File: config.mk
export PLATFORM = ihp-sg13g2
export DESIGN_NAME = mux_sel_sequencer_flat
export DESIGN_NICKNAME = d
export VERILOG_FILES = /design/src/rtl/mux_sel_sequencer_if.sv /design/src/rtl/mux_sel_sequencer.sv /design/src/flat_wrapper.sv
export SDC_FILE = /design/constraint.sdc
export NUM_CORES = 1
export LEC_CHECK = 0
export ABC_AREA = 1
export BUFFER_PORTS_ARGS = -buffer_cell sg13g2_buf_2
export CAP_MARGIN = 20
export CORE_MARGIN = 25
export CORE_UTILIZATION = 45
export CTS_BUF_LIST = sg13g2_buf_16
export CTS_CLUSTER_DIAMETER = 150
export DETAILED_ROUTE_END_ITERATION = 12
export GPL_ROUTABILITY_DRIVEN = 0
export GPL_TIMING_DRIVEN = 0
export PLACE_DENSITY = 0.75
export SLEW_MARGIN = 0
export SYNTH_ARGS = -nofsm -noshare
export SYNTH_HDL_FRONTEND = slang
export SYNTH_SLANG_ARGS = --single-unit
File: constraint.sdc
create_clock -name clk -period 1.1 [get_ports clk]
set_clock_uncertainty 0.2 [all_clocks]
set_input_delay 0.33 -clock clk [delete_from_list [all_inputs] [get_ports clk]]
set_output_delay 0.33 -clock clk [all_outputs]
set_load 0.02 [all_outputs]
File: src/rtl/mux_sel_sequencer_if.sv
// Bus between the word source, the bit-mux sequencer and the registered 16:1 mux.
// master = sequencer side; slave = upstream source plus mux side.
interface mux_sel_sequencer_if #(
  parameter int DATA_WIDTH = 16,
  parameter int SEL_WIDTH  = 4
);
  logic                  load_valid;
  logic                  load_ready;
  logic [DATA_WIDTH-1:0] load_data;
  logic [DATA_WIDTH-1:0] in;
  logic [SEL_WIDTH-1:0]  sel;
  logic                  bit_valid;
  logic                  bit_last;
  logic                  busy;

  modport master (
    input  load_valid, load_data,
    output load_ready, in, sel, bit_valid, bit_last, busy
  );

  modport slave (
    output load_valid, load_data,
    input  load_ready, in, sel, bit_valid, bit_last, busy
  );
endinterface

File: src/rtl/mux_sel_sequencer.sv
// Word-to-bit serializer front end: latches a word, walks the mux select once per clk.
// Define MUX_SEQ_MSB_FIRST_EN to walk sel from DATA_WIDTH-1 down to 0 (default: LSB first).
module mux_sel_sequencer #(
  parameter int DATA_WIDTH  = 16,
  parameter int SEL_WIDTH   = 4,
  parameter int MUX_LATENCY = 1
) (
  input  logic                clk,
  input  logic                rst,
  mux_sel_sequencer_if.master bus
);

  localparam int CNT_W = (MUX_LATENCY > 1) ? $clog2(MUX_LATENCY) : 1;

`ifdef MUX_SEQ_MSB_FIRST_EN
  localparam logic [SEL_WIDTH-1:0] FIRST = SEL_WIDTH'(DATA_WIDTH - 1);
  localparam logic [SEL_WIDTH-1:0] LAST  = '0;
`else
  localparam logic [SEL_WIDTH-1:0] FIRST = '0;
  localparam logic [SEL_WIDTH-1:0] LAST  = SEL_WIDTH'(DATA_WIDTH - 1);
`endif

  typedef enum logic [1:0] {IDLE, SHIFT, DRAIN} state_t;

  state_t                state;
  state_t                state_nxt;
  logic [DATA_WIDTH-1:0] word;
  logic [SEL_WIDTH-1:0]  sel;
  logic [CNT_W-1:0]      cnt;
  logic                  ready;
  logic                  issue;
  logic                  issue_last;
  logic [MUX_LATENCY-1:0] vld_p;
  logic [MUX_LATENCY-1:0] last_p;

  function automatic logic [SEL_WIDTH-1:0] step_sel(input logic [SEL_WIDTH-1:0] s);
`ifdef MUX_SEQ_MSB_FIRST_EN
    return s - SEL_WIDTH'(1);
`else
    return s + SEL_WIDTH'(1);
`endif
  endfunction

  always_ff @(posedge clk) begin
    if (rst) state <= IDLE;
    else     state <= state_nxt;
  end

  always_comb begin
    state_nxt  = state;
    ready      = 1'b0;
    issue      = 1'b0;
    issue_last = 1'b0;
    case (state)
      IDLE: begin
        ready = 1'b1;
        if (bus.load_valid) state_nxt = SHIFT;
      end
      SHIFT: begin
        issue      = 1'b1;
        issue_last = (sel == LAST);
        if (sel == LAST) state_nxt = DRAIN;
      end
      DRAIN: begin
        if (cnt == '0) state_nxt = IDLE;
      end
      default: state_nxt = IDLE;
    endcase
  end

  // Word/select registers: sel stops on LAST and holds there through DRAIN and IDLE.
  always_ff @(posedge clk) begin
    if (rst) begin
      word <= '0;
      sel  <= '0;
      cnt  <= '0;
    end else begin
      case (state)
        IDLE: begin
          if (bus.load_valid) begin
            word <= bus.load_data;
            sel  <= FIRST;
          end
        end
        SHIFT: begin
          if (sel != LAST) sel <= step_sel(sel);
          else             cnt <= CNT_W'(MUX_LATENCY - 1);
        end
        DRAIN: begin
          if (cnt != '0) cnt <= cnt - CNT_W'(1);
        end
        default: ;
      endcase
    end
  end

  // Issue pipe p0..p(MUX_LATENCY-1): matches the mux register depth so flags line up with its output.
  always_ff @(posedge clk) begin
    if (rst) begin
      vld_p  <= '0;
      last_p <= '0;
    end else begin
      vld_p[0]  <= issue;
      last_p[0] <= issue_last;
      for (int i = 1; i < MUX_LATENCY; i++) begin
        vld_p[i]  <= vld_p[i-1];
        last_p[i] <= last_p[i-1];
      end
    end
  end

  assign bus.load_ready = ready;
  assign bus.busy       = (state != IDLE);
  assign bus.in         = word;
  assign bus.sel        = sel;
  assign bus.bit_valid  = vld_p[MUX_LATENCY-1];
  assign bus.bit_last   = last_p[MUX_LATENCY-1];

endmodule

File: src/flat_wrapper.sv
// flat-port wrapper written by rule: the top's interface ports become plain ports
module mux_sel_sequencer_flat 
#(
  parameter int DATA_WIDTH  = 16,
  parameter int SEL_WIDTH   = 4,
  parameter int MUX_LATENCY = 1
)
  (clk, rst, bus_load_valid, bus_load_data, bus_load_ready, bus_in, bus_sel, bus_bit_valid, bus_bit_last, bus_busy);
  mux_sel_sequencer_if #(.DATA_WIDTH(DATA_WIDTH), .SEL_WIDTH(SEL_WIDTH)) bus_i ();
  input  logic clk;
  input  logic rst;
  input wire logic [$bits(bus_i.load_valid)-1:0] bus_load_valid;
  input wire logic [$bits(bus_i.load_data)-1:0] bus_load_data;
  output wire logic [$bits(bus_i.load_ready)-1:0] bus_load_ready;
  output wire logic [$bits(bus_i.in)-1:0] bus_in;
  output wire logic [$bits(bus_i.sel)-1:0] bus_sel;
  output wire logic [$bits(bus_i.bit_valid)-1:0] bus_bit_valid;
  output wire logic [$bits(bus_i.bit_last)-1:0] bus_bit_last;
  output wire logic [$bits(bus_i.busy)-1:0] bus_busy;
  assign bus_i.load_valid = bus_load_valid;
  assign bus_i.load_data = bus_load_data;
  assign bus_load_ready = bus_i.load_ready;
  assign bus_in = bus_i.in;
  assign bus_sel = bus_i.sel;
  assign bus_bit_valid = bus_i.bit_valid;
  assign bus_bit_last = bus_i.bit_last;
  assign bus_busy = bus_i.busy;
  mux_sel_sequencer #(.DATA_WIDTH(DATA_WIDTH), .SEL_WIDTH(SEL_WIDTH), .MUX_LATENCY(MUX_LATENCY)) u_core (.clk(clk), .rst(rst), .bus(bus_i));
endmodule
==> results.ini, run 1 <==
[timing]
setup_violations = 2
hold_violations = 0
setup_slack_ps = -12.1
hold_slack_ps = 82.7
rsz0062_at_grt = yes
max_freq_ghz = 0.899
tightest_slew_ps = 168
drv_fanout = 0
drv_slew = 0
fin_crit_ps = 1110
finalCritPeriodShare_pct = 101
relSlewSlack_pct = 93.3

[clock_network]
cts_hold_buf = 0
clkTransAtPathRegs_ps = 20
cts_tree = done
clockRootBuffer = buf_16
cts_max_path_buffers = 2
cts_buffers = 5
htree_num_levels = 2
cts_sinks = 24
clock_latency_ps = 130

[worst_setup_path]
cp_max_fo = 5
r2r_cells = 8
worst_ep_arrival_time_ps = 920
crit_start = u_core.bus.sel[0]
worst_r2r_endpoint = u_core.bus.sel[0]
r2r_start = u_core.bus.sel[0]
r2r_setup_slack_ps = -10
crit_type = flop to flop
cp.required_ps = 900
startpoint_type = flop
critPathCaptureType = flop

[synth]
ys_types = 18
yosys-top-cells-area = dfrbpq_1 63%, a21oi_1 9.2%, o21ai_1 9.2%
synth_warnings = 1
synth_top_cell_by_area = dfrbpq_1
synth_area_um2 = 1870
syn_avg_cell_area_um2 = 17.7
seq_area_frac_synth_pct = 62.8
synth-seq-cells = 24
synth_top_area_share_pct = 62.8
syn_inst = 106

[finish]
fin_util_pct = 76.8
fin_area_um2 = 2970
seq_area_um2 = 1180
syn_to_final_growth_pct = 58.4
finalNetCount = 213
final_cells = 192
drive_gt1_share_pct = 36.5
multi_input_area_um2 = 546
n_antenna_cell = 0
nFillCells = 171

[route]
via_per_inst = 4.95
wl_per_cell_um = 25.8
via_count = 951
wl_mm = 4.95
drc = 0
initialDrtViolationCount = 42
ant_nets = 0
drt_first_pass_iters = 3

[placed_design]
placed_area_um2 = 2460
dp_cells = 177
dp_hpwl_mm = 3.56
port_buffers = 42
preCtsSetupSlack_ps = -402

[global_routing]
grt_use_total_pct = 4.80
grt_pass1_vias = 982
antenna_found_initial = 0
grt_pass1_wl_mm = 6.39
grt-ovfl-total = 0
grt_max_degree = 9

[run]
cap_violations = 0

[pwr]
ir_drop_uv = 6170
p_per_area_nw_per_um2 = 828
net-switching-power_mw = 0.412
pwr-share-clk_pct = 37.0
pwr-share-comb_pct = 11.2
swShare_pct = 16.8
p_leak_nw = 81.3
p_seq_share_pct = 51.7
intPower_mw = 2.04

[die]
die_w_um = 115
core_um2 = 3860
die_h_um = 115
nWellTaps = 0
fp.dieArea_um2 = 13100
rows = 16
start_util_pct = 48.5
io_pins = 43

[outcome]
status = complete, but fails checks
violations = negative setup slack

[worst_hold_path]
hp-class = flop to flop
worst_hold_path.endpoint = u_core.bus.in[9]
whs_path_depth = 2
worstHoldStart = u_core.bus.in[9]

## area by class of cell
cell class | count | area share, %
multi-input cells | 58 | 18.4
clock buffers | 5 | 7.65
tie cells | 24 | 5.87
flip-flops and latches | 24 | 39.8
inverters | 19 | 3.61
plain buffers | 4 | 3.43
repair buffers | 58 | 21.2
## critical path, stage by stage, from the launching register on
cell      delay [ps]
dfrbpq_2         210
nand2_2           90
nor2b_2          100
nand2_2          100
nand2_2           80
inv_2             40
nor2b_2           60
nor2b_1           40
nor2_1            70
## cell usage after synthesis
master and n:
dfrbpq_1 24, a21oi_1 19, o21ai_1 19, inv_1 18, nor2b_1 5, nand2_2 4, buf_2 2, buf_4 2
nand2b_1 2, nand3_1 2, nor2_1 2, and2_1 1, inv_2 1, nand2_1 1, nand3b_1 1, nor2_2 1
nor2b_2 1, tiehi 1
## cells in the final DEF (no fill, tap or decap)
cell,n
nor2b_1,4
inv_1,17
dfrbpq_2,3
a21oi_1,18
buf_1,10
and2_1,1
nor2_2,1
nand3_1,2
tiehi,24
dfrbpq_1,21
nor2b_2,2
buf_4,1
nand2_2,4
buf_2,43
nand3b_1,1
buf_16,8
inv_2,2
buf_8,5
nand2_1,1
o21ai_1,19
a21oi_2,1
nand2b_1,2
nor2_1,2
## flip-flops by register name (all words and copies together) (netlist names)
register              cells
u_core.state              2
u_core.bus.bit_valid      1
u_core.bus.sel            4
u_core.bus.in            16
u_core.bus.bit_last       1
## layer usage
layer / part of all wire, % / global-route usage (%) / routed length [um]
Metal4: 0.020 / 0 / 1
Metal2: 60 / 12.3 / 2970
Metal3: 40 / 7.48 / 1970
Metal5: 0 / 0 / 0
## kinds of logic (layout without fill, tap and decap cells)
| kind of cell | count (synthesis) | after routing | share of synthesized area (%) |
|---|---|---|---|
| buf+inv | 23 | 86 | 8.14 |
| simple gates | 20 | 20 | 10.3 |
| compound gates | 38 | 38 | 18.4 |
| flops | 24 | 24 | 62.8 |
| other cells | 1 | 24 | 0.388 |
## what timing repair did
action / in CTS / in global routing
pin swaps: 4 / 7
setup buffers: 1 / 10
cloned: 0 / 0
endpoints found under the setup margin: 19 / 18
resized for setup: 14 / 15
## power by group through the flow
stage	combinational (mW)	sequential, mW	clock, mW
floorplan	0.0813	1.30	0
global placement	0.195	1.27	0
detailed placement	0.210	1.28	0
CTS	0.224	1.27	0.920
global route	0.299	1.27	0.952
finish	0.276	1.27	0.909
## stage by stage
stage               TNS [ps]  total power [mW]
detailed placement     -6340              1.49
global placement       -1270              1.47
floorplan                  0              1.39
global route            -765              2.53
finish                 -17.3              2.46
CTS                    -4.31              2.41
## worst max-delay path by stage
| stage | to | slack [ps] |
|---|---|---|
| global placement | u_core.bus.in[4] | -120 |
| detailed placement | u_core.bus.in[8] | -400 |
| global route | u_core.bus.in[8] | -70 |
| floorplan | u_core.bus.sel[0] | 60 |
| CTS | u_core.bus.in[12] | -4 |
| finish | u_core.bus.sel[0] | -10 |
Note: power is estimated with default switching activity, not from simulation.
==> run 2, diff against run 1 <==
--- a/config.mk
+++ b/config.mk
@@ -7,5 +7,5 @@
 export LEC_CHECK = 0
 export ABC_AREA = 1
-export BUFFER_PORTS_ARGS = -buffer_cell sg13g2_buf_2
+export BUFFER_PORTS_ARGS = -buffer_cell sg13g2_buf_4
 export CAP_MARGIN = 20
 export CORE_MARGIN = 25
==> constraint.sdc (replaced) <==
create_clock -name clk -period 1.1 [get_ports clk]
set_clock_uncertainty 0.2 [all_clocks]
set_input_delay 0.22 -clock clk [delete_from_list [all_inputs] [get_ports clk]]
set_output_delay 0.22 -clock clk [all_outputs]
set_load 0.02 [all_outputs]
==> run 2 against run 1 <==
  * Routed wire length is 3.6% lower
  * Utilization up 4.0 points
  * Clock-buffer cell count is the same
  * Global-route usage up 0.26 points
  * Sequential cell count unchanged
  * Highest routed layer unchanged
  * Non-clock buffer count up 2
  * Sequential power hardly changed
  * Critical path type unchanged
  * The flow now finishes without violations
  * Via count decreased by 1.3%
  * Cell count is 1.0% higher
  * Sequential share of layout area decreased by 2.0 points
  * Clock power fell by 0.7%
==> results.ini, run 2 (synthesis results as in run 1) <==
[route]
drt_first_pass_iters = 4  ; +1
via_count = 939  ; -1.3%
wl_metal2_mm = 2.77  ; -6.8%
drc = 0  ; unchanged
initialDrtViolationCount = 60  ; +43%
routed-wl-metal3_mm = 1.91  ; -3.4%
wl_metal4_um = 94  ; +9300%
via_per_inst = 4.84  ; -2.3%
wl_per_cell_um = 24.6  ; -4.6%
wl_mm = 4.77  ; -3.6%
ant_nets = 0  ; unchanged

[timing]
max_freq_ghz = 0.943  ; +4.9%
setup_slack_ps = 39.4  ; +51.5 ps
setup_violations = 0  ; -2
hold_violations = 0  ; unchanged
tightest_slew_ps = 175  ; +7.28 ps
relSlewSlack_pct = 93.0  ; -0.29 points
fin_setup_tns_ps = 0  ; +17.3 ps
finalCritPeriodShare_pct = 96.4  ; -4.7 points
drv_slew = 0  ; unchanged
rsz0062_at_grt = yes
fin_crit_ps = 1060  ; -51.5 ps
drv_fanout = 0  ; unchanged

[global_routing]
grt_pass1_vias = 955  ; -2.7%
grt-ovfl-total = 0  ; unchanged
grt_pass1_wl_mm = 6.67  ; +4.5%
grt_max_degree = 9  ; unchanged
antenna_found_initial = 0  ; unchanged
grt_use_total_pct = 5.06  ; +0.26 points

[worst_hold_path]
whs_path_depth = 2  ; unchanged
hp-class = input pin to flop
worst_hold_path.endpoint = u_core.bus.sel[2]
worstHoldStart = rst

[die]
start_util_pct = 48.5  ; unchanged
die_w_um = 115  ; unchanged
core_um2 = 3860  ; unchanged
nWellTaps = 0  ; unchanged
io_pins = 43  ; unchanged
fp.dieArea_um2 = 13100  ; unchanged
die_h_um = 115  ; unchanged
rows = 16  ; unchanged

[pwr]
pwr-share-comb_pct = 11.8  ; +0.6 points
swShare_pct = 16.3  ; -0.44 points
net-switching-power_mw = 0.403  ; -2.2%
p_leak_nw = 76.3  ; -6.0%
pwr-share-clk_pct = 36.6  ; -0.4 points
ir_drop_uv = 6360  ; +3.1%
p_per_area_nw_per_um2 = 790  ; -4.6%
intPower_mw = 2.07  ; +0.99%
p_seq_share_pct = 51.6  ; about the same

[worst_setup_path]
crit_type = flop to flop
cp_slowest_cell = dfrbpq_2
cp_max_fo = 8  ; +3
cp.required_ps = 910  ; about the same
critPathCaptureType = flop
r2r_start = u_core.state[1]
cpMostUsedCell = buf_8
worst_ep_arrival_time_ps = 870  ; -50 ps
cpPeakStageDelay_ps = 180  ; -30 ps
r2r_setup_slack_ps = 40  ; +50 ps
worst_r2r_endpoint = u_core.bus.in[9]
r2r_cells = 7  ; -1
startpoint_type = flop
cp_cell_sequence = nor2_2 -> nand2_2 -> buf_8 -> buf_8 -> buf_16 -> o21ai_1 -> a21oi_2

[placed_design]
port_buffers = 42  ; unchanged
placed_area_um2 = 2690  ; +9.3%
dp_hpwl_mm = 3.71  ; +4.2%
preCtsSetupSlack_ps = -265  ; +137 ps
dp_cells = 177  ; unchanged

[finish]
syn_to_final_growth_pct = 66.8
largest_reg_flops = 16  ; unchanged
finalNetCount = 215  ; +0.94%
drive_gt1_share_pct = 35.6  ; -0.89 points
n_antenna_cell = 0  ; unchanged
fin_area_um2 = 3120  ; +5.3%
final_cells = 194  ; +1.0%
layout_common_cells = 46 x buf_4, 24 x tiehi, 21 x dfrbpq_1, 19 x o21ai_1
layout_commonest_cell = buf_4

[clock_network]
cts_hold_buf = 0  ; unchanged
clockRootBuffer = buf_16
clock_latency_ps = 130  ; about the same
cts_buffers = 5  ; unchanged
clkTransAtPathRegs_ps = 20  ; about the same
cts_tree = done
cts_sinks = 24  ; unchanged
cts_max_path_buffers = 2  ; unchanged
htree_num_levels = 2  ; unchanged

[outcome]
status = finished clean

[run]
cap_violations = 0  ; unchanged

run 2: worst max-delay path by stage:
stage / start / endpoint / slack, ps / cells after the start
6_report: u_core.state[1] / u_core.bus.in[9] / 40 / 7
4_1_cts: u_core.state[0] / u_core.bus.in[9] / 7 / 7
3_5_place_dp: rst / u_core.bus.in[10] / -260 / 7
5_1_grt: u_core.bus.sel[0] / u_core.bus.sel[0] / -30 / 8
3_3_place_gp: rst / u_core.bus.in[4] / 7 / 5
2_1_floorplan: u_core.bus.sel[0] / u_core.bus.sel[0] / 60 / 8
run 2: final cells by class:
class                           instances  area [um^2]
Buffer                                  4         56.2
Inverter                               19          105
Tie cell                               24          174
Timing Repair Buffer                   60          833
Multi-Input combinational cell         58          546
Sequential cell                        24         1180
Clock buffer                            5          227
Fill cell                             150          738
run 2: per-layer routing:
layer | track usage, % | part of all wire (%) | vias up
Metal1 | - | - | 515
Metal2 | 13.6 | 58 | 408
Metal3 | 7.40 | 40 | 16
Metal4 | 0 | 2.0 | 0
Metal5 | 0 | 0 | -
run 2: what timing repair did:
action                                  CTS  global route
gates resized for setup                  13             9
pin swaps                                 3             5
endpoints found under the setup margin   16            14
setup buffers                             2            11
run 2: power groups by stage:
stage                     combinational, mW  clock, mW  sequential (mW)
after global placement                0.234          0             1.28
after detailed placement              0.248          0             1.28
final                                 0.292      0.903             1.27
after global routing                  0.316      0.950             1.28
after CTS                             0.264      0.913             1.27
after floorplan                      0.0813          0             1.30
run 2: worst max-delay path, delay by kind of cell, from the launching register on:
| family | cells | cell delay (ps) |
|---|---|---|
| AOI/OAI and AO/OA | 2 | 180 |
| buffers and inverters | 3 | 240 |
| DFF | 1 | 180 |
| and+or+nand+nor | 2 | 140 |
run 2: metrics by stage:
step                util, %  total power, mW  hold slack (ps)
finish                 80.9             2.47             27.3
global route           80.9             2.54             33.2
CTS                    77.2             2.45             22.0
detailed placement     69.7             1.53             81.8
global placement       68.6             1.51             76.9
floorplan                 -             1.39             72.7
==> run 3, diff against run 2 <==
- MAX_ROUTING_LAYER: not set -> Metal4
- TNS_END_PERCENT: not set -> 100
==> run 3 against run 2 <==
  * Via count unchanged
  * Cell count unchanged
  * Routed wire length is essentially flat
  * Critical endpoint unchanged
  * Sequential share of layout area did not move
  * Largest cell class unchanged
  * Utilization is the same
  * Register-to-register slack barely moved
  * Global-route usage is 2.0 points higher
  * First-iteration DRC count grew 17%
  * Critical path type unchanged
  * Combinational power is essentially flat
  * Die area is the same
==> results.ini, run 3 (synthesis results as in run 1) <==
[outcome]
status = finished clean

[timing]
tightest_slew_ps = 175  ; -0.376 ps
fin_crit_ps = 1070  ; +6.58 ps
hold_violations = 0  ; unchanged
drv_fanout = 0  ; unchanged
setup_violations = 0  ; unchanged
hold_slack_ps = 29.1  ; +1.80 ps
rsz0062_at_grt = yes
relSlewSlack_pct = 93.0  ; about the same
max_freq_ghz = 0.937  ; -0.62%
fin_setup_tns_ps = 0  ; unchanged
drv_slew = 0  ; unchanged
finalCritPeriodShare_pct = 97.0  ; +0.60 points

[worst_setup_path]
cpMostUsedCell = buf_8
crit_path_end = u_core.bus.in[9]
cp.required_ps = 910  ; about the same
worst_r2r_endpoint = u_core.bus.in[9]
crit_start = u_core.state[0]
r2r_cells = 7  ; unchanged
cp_cell_sequence = nor2_2 -> nand2_2 -> buf_8 -> buf_8 -> buf_16 -> o21ai_1 -> a21oi_2
cp_num_cells = 7  ; unchanged
cp_top_family = buffers and inverters
crit_type = flop to flop
startpoint_type = flop
cp_max_fo = 8  ; unchanged
critPathCaptureType = flop
cpPeakStageDelay_ps = 180  ; about the same
worst_ep_arrival_time_ps = 880  ; about the same
r2r_start = u_core.state[0]
cp_slowest_cell = dfrbpq_1
r2r_setup_slack_ps = 30  ; about the same
worst-path-buf-inv = 3  ; unchanged

[die]
fp.dieArea_um2 = 13100  ; unchanged
core_um2 = 3860  ; unchanged
nWellTaps = 0  ; unchanged
io_pins = 43  ; unchanged
start_util_pct = 48.5  ; unchanged
die_h_um = 115  ; unchanged
die_w_um = 115  ; unchanged
rows = 16  ; unchanged

[finish]
layout_common_cells = 46 x buf_4, 24 x tiehi, 21 x dfrbpq_1, 19 x o21ai_1
finalNetCount = 215  ; unchanged
seq_area_um2 = 1180  ; unchanged
n_antenna_cell = 0  ; unchanged
syn_to_final_growth_pct = 66.8  ; unchanged
layout_commonest_cell = buf_4
multi_input_area_um2 = 546  ; unchanged
nFillCells = 150  ; unchanged
fin_util_pct = 80.9  ; unchanged
drive_gt1_share_pct = 35.6  ; unchanged
largest_reg_flops = 16  ; unchanged

[pwr]
finalPower_mw = 2.47  ; +0.10%
ir_drop_uv = 6350  ; -0.15%
p_per_area_nw_per_um2 = 791  ; +0.10%
intPower_mw = 2.07  ; about the same
pwr-share-clk_pct = 36.6  ; about the same
p_leak_nw = 76.3  ; unchanged
p_seq_share_pct = 51.6  ; about the same
swShare_pct = 16.4  ; +0.082 points
pwr-share-comb_pct = 11.8  ; about the same
net-switching-power_mw = 0.405  ; +0.60%

[global_routing]
grt.busiest_layer = Metal2
grt-ovfl-total = 0  ; unchanged
use_metal4_pct = 0  ; unchanged
antenna_found_initial = 0  ; unchanged
grt_max_degree = 9  ; unchanged
grt_util_metal3_pct = 7.40  ; unchanged
grt_use_total_pct = 7.04  ; +2.0 points
grt_use_metal2_pct = 13.6  ; +0.037 points
grt_pass1_wl_mm = 6.72  ; +0.64%
grt_pass1_vias = 955  ; unchanged

[clock_network]
clockRootBuffer = buf_16
clkTransAtPathRegs_ps = 20  ; about the same
cts_sinks = 24  ; unchanged
cts_tree = done
cts_buffers = 5  ; unchanged
htree_num_levels = 2  ; unchanged
cts_max_path_buffers = 2  ; unchanged
clock_latency_ps = 140  ; about the same

[route]
via_per_inst = 4.84  ; unchanged
drc = 0  ; unchanged
wl_metal2_mm = 2.82  ; +1.8%
drt_first_pass_iters = 4  ; unchanged
wl_metal4_um = 45  ; -52%
via_count = 939  ; unchanged
routed-wl-metal3_mm = 1.91  ; +0.16%
initialDrtViolationCount = 70  ; +17%
wl_per_cell_um = 24.6  ; about the same
wl_mm = 4.77  ; about the same
ant_nets = 0  ; unchanged

[worst_hold_path]
hp-class = input pin to flop
whs_path_depth = 2  ; unchanged

[placed_design]
port_buffers = 42  ; unchanged
dp_hpwl_mm = 3.71  ; unchanged

[run]
cap_violations = 0  ; unchanged

-- run 3: cell counts in the layout (fill, tap and decap cells not counted) --
Identical to the previous run, type by type.
-- run 3: worst min path at each step --
stage	startpoint	to	slack, ps
4_1_cts	rst	u_core.bus.sel[2]	20
3_5_place_dp	u_core.bus.in[12]	u_core.bus.in[12]	80
3_3_place_gp	u_core.bus.in[8]	u_core.bus.in[8]	80
5_1_grt	rst	u_core.bus.sel[2]	30
6_report	rst	u_core.bus.sel[2]	30
2_1_floorplan	rst	u_core.bus.sel[1]	70
-- run 3: layout make-up --
class / instances / share of cell area (%)
flip-flops and latches: 24 / 37.8
repair buffers: 60 / 26.7
multi-input cells: 58 / 17.5
clock buffers: 5 / 7.26
tie cells: 24 / 5.58
inverters: 19 / 3.37
plain buffers: 4 / 1.80
-- run 3: stage by stage --
step	instances	setup WS, ps	instance area (um^2)
final	194	32.8	3120
after detailed placement	177	-265	2690
after global routing	194	-33.7	3120
after global placement	171	7.14	2650
after CTS	184	6.74	2980
after floorplan	129	63.7	2040
-- run 3: power by group through the flow --
| stage | Sequential [mW] | Clock (mW) | Combinational (mW) |
|---|---|---|---|
| finish | 1.27 | 0.905 | 0.292 |
| global route | 1.28 | 0.950 | 0.315 |
| CTS | 1.27 | 0.913 | 0.264 |
| detailed placement | 1.28 | 0 | 0.248 |
| global placement | 1.28 | 0 | 0.234 |
| floorplan | 1.30 | 0 | 0.0813 |
-- run 3: worst reg2reg max path: stages (launching register included) --
cell and delay [ps]:
dfrbpq_1 180, nor2_2 70, nand2_2 70, buf_8 90, buf_8 80, buf_16 70, o21ai_1 120, a21oi_2 60
-- run 3: repair_timing --
action / in CTS / in global routing
pin swaps: 3 / 5
setup buffers: 2 / 11
endpoints found under the hold margin: 0 / 0
setup endpoints to repair: 16 / 14
gates resized for setup: 13 / 9
hold buffers: 0 / 0
-- run 3: per-layer routing --
layer | vias up | part of all wire (%)
Metal1 | 515 | -
Metal2 | 416 | 59
Metal3 | 8 | 40
Metal4 | 0 | 0.94
Metal5 | - | 0
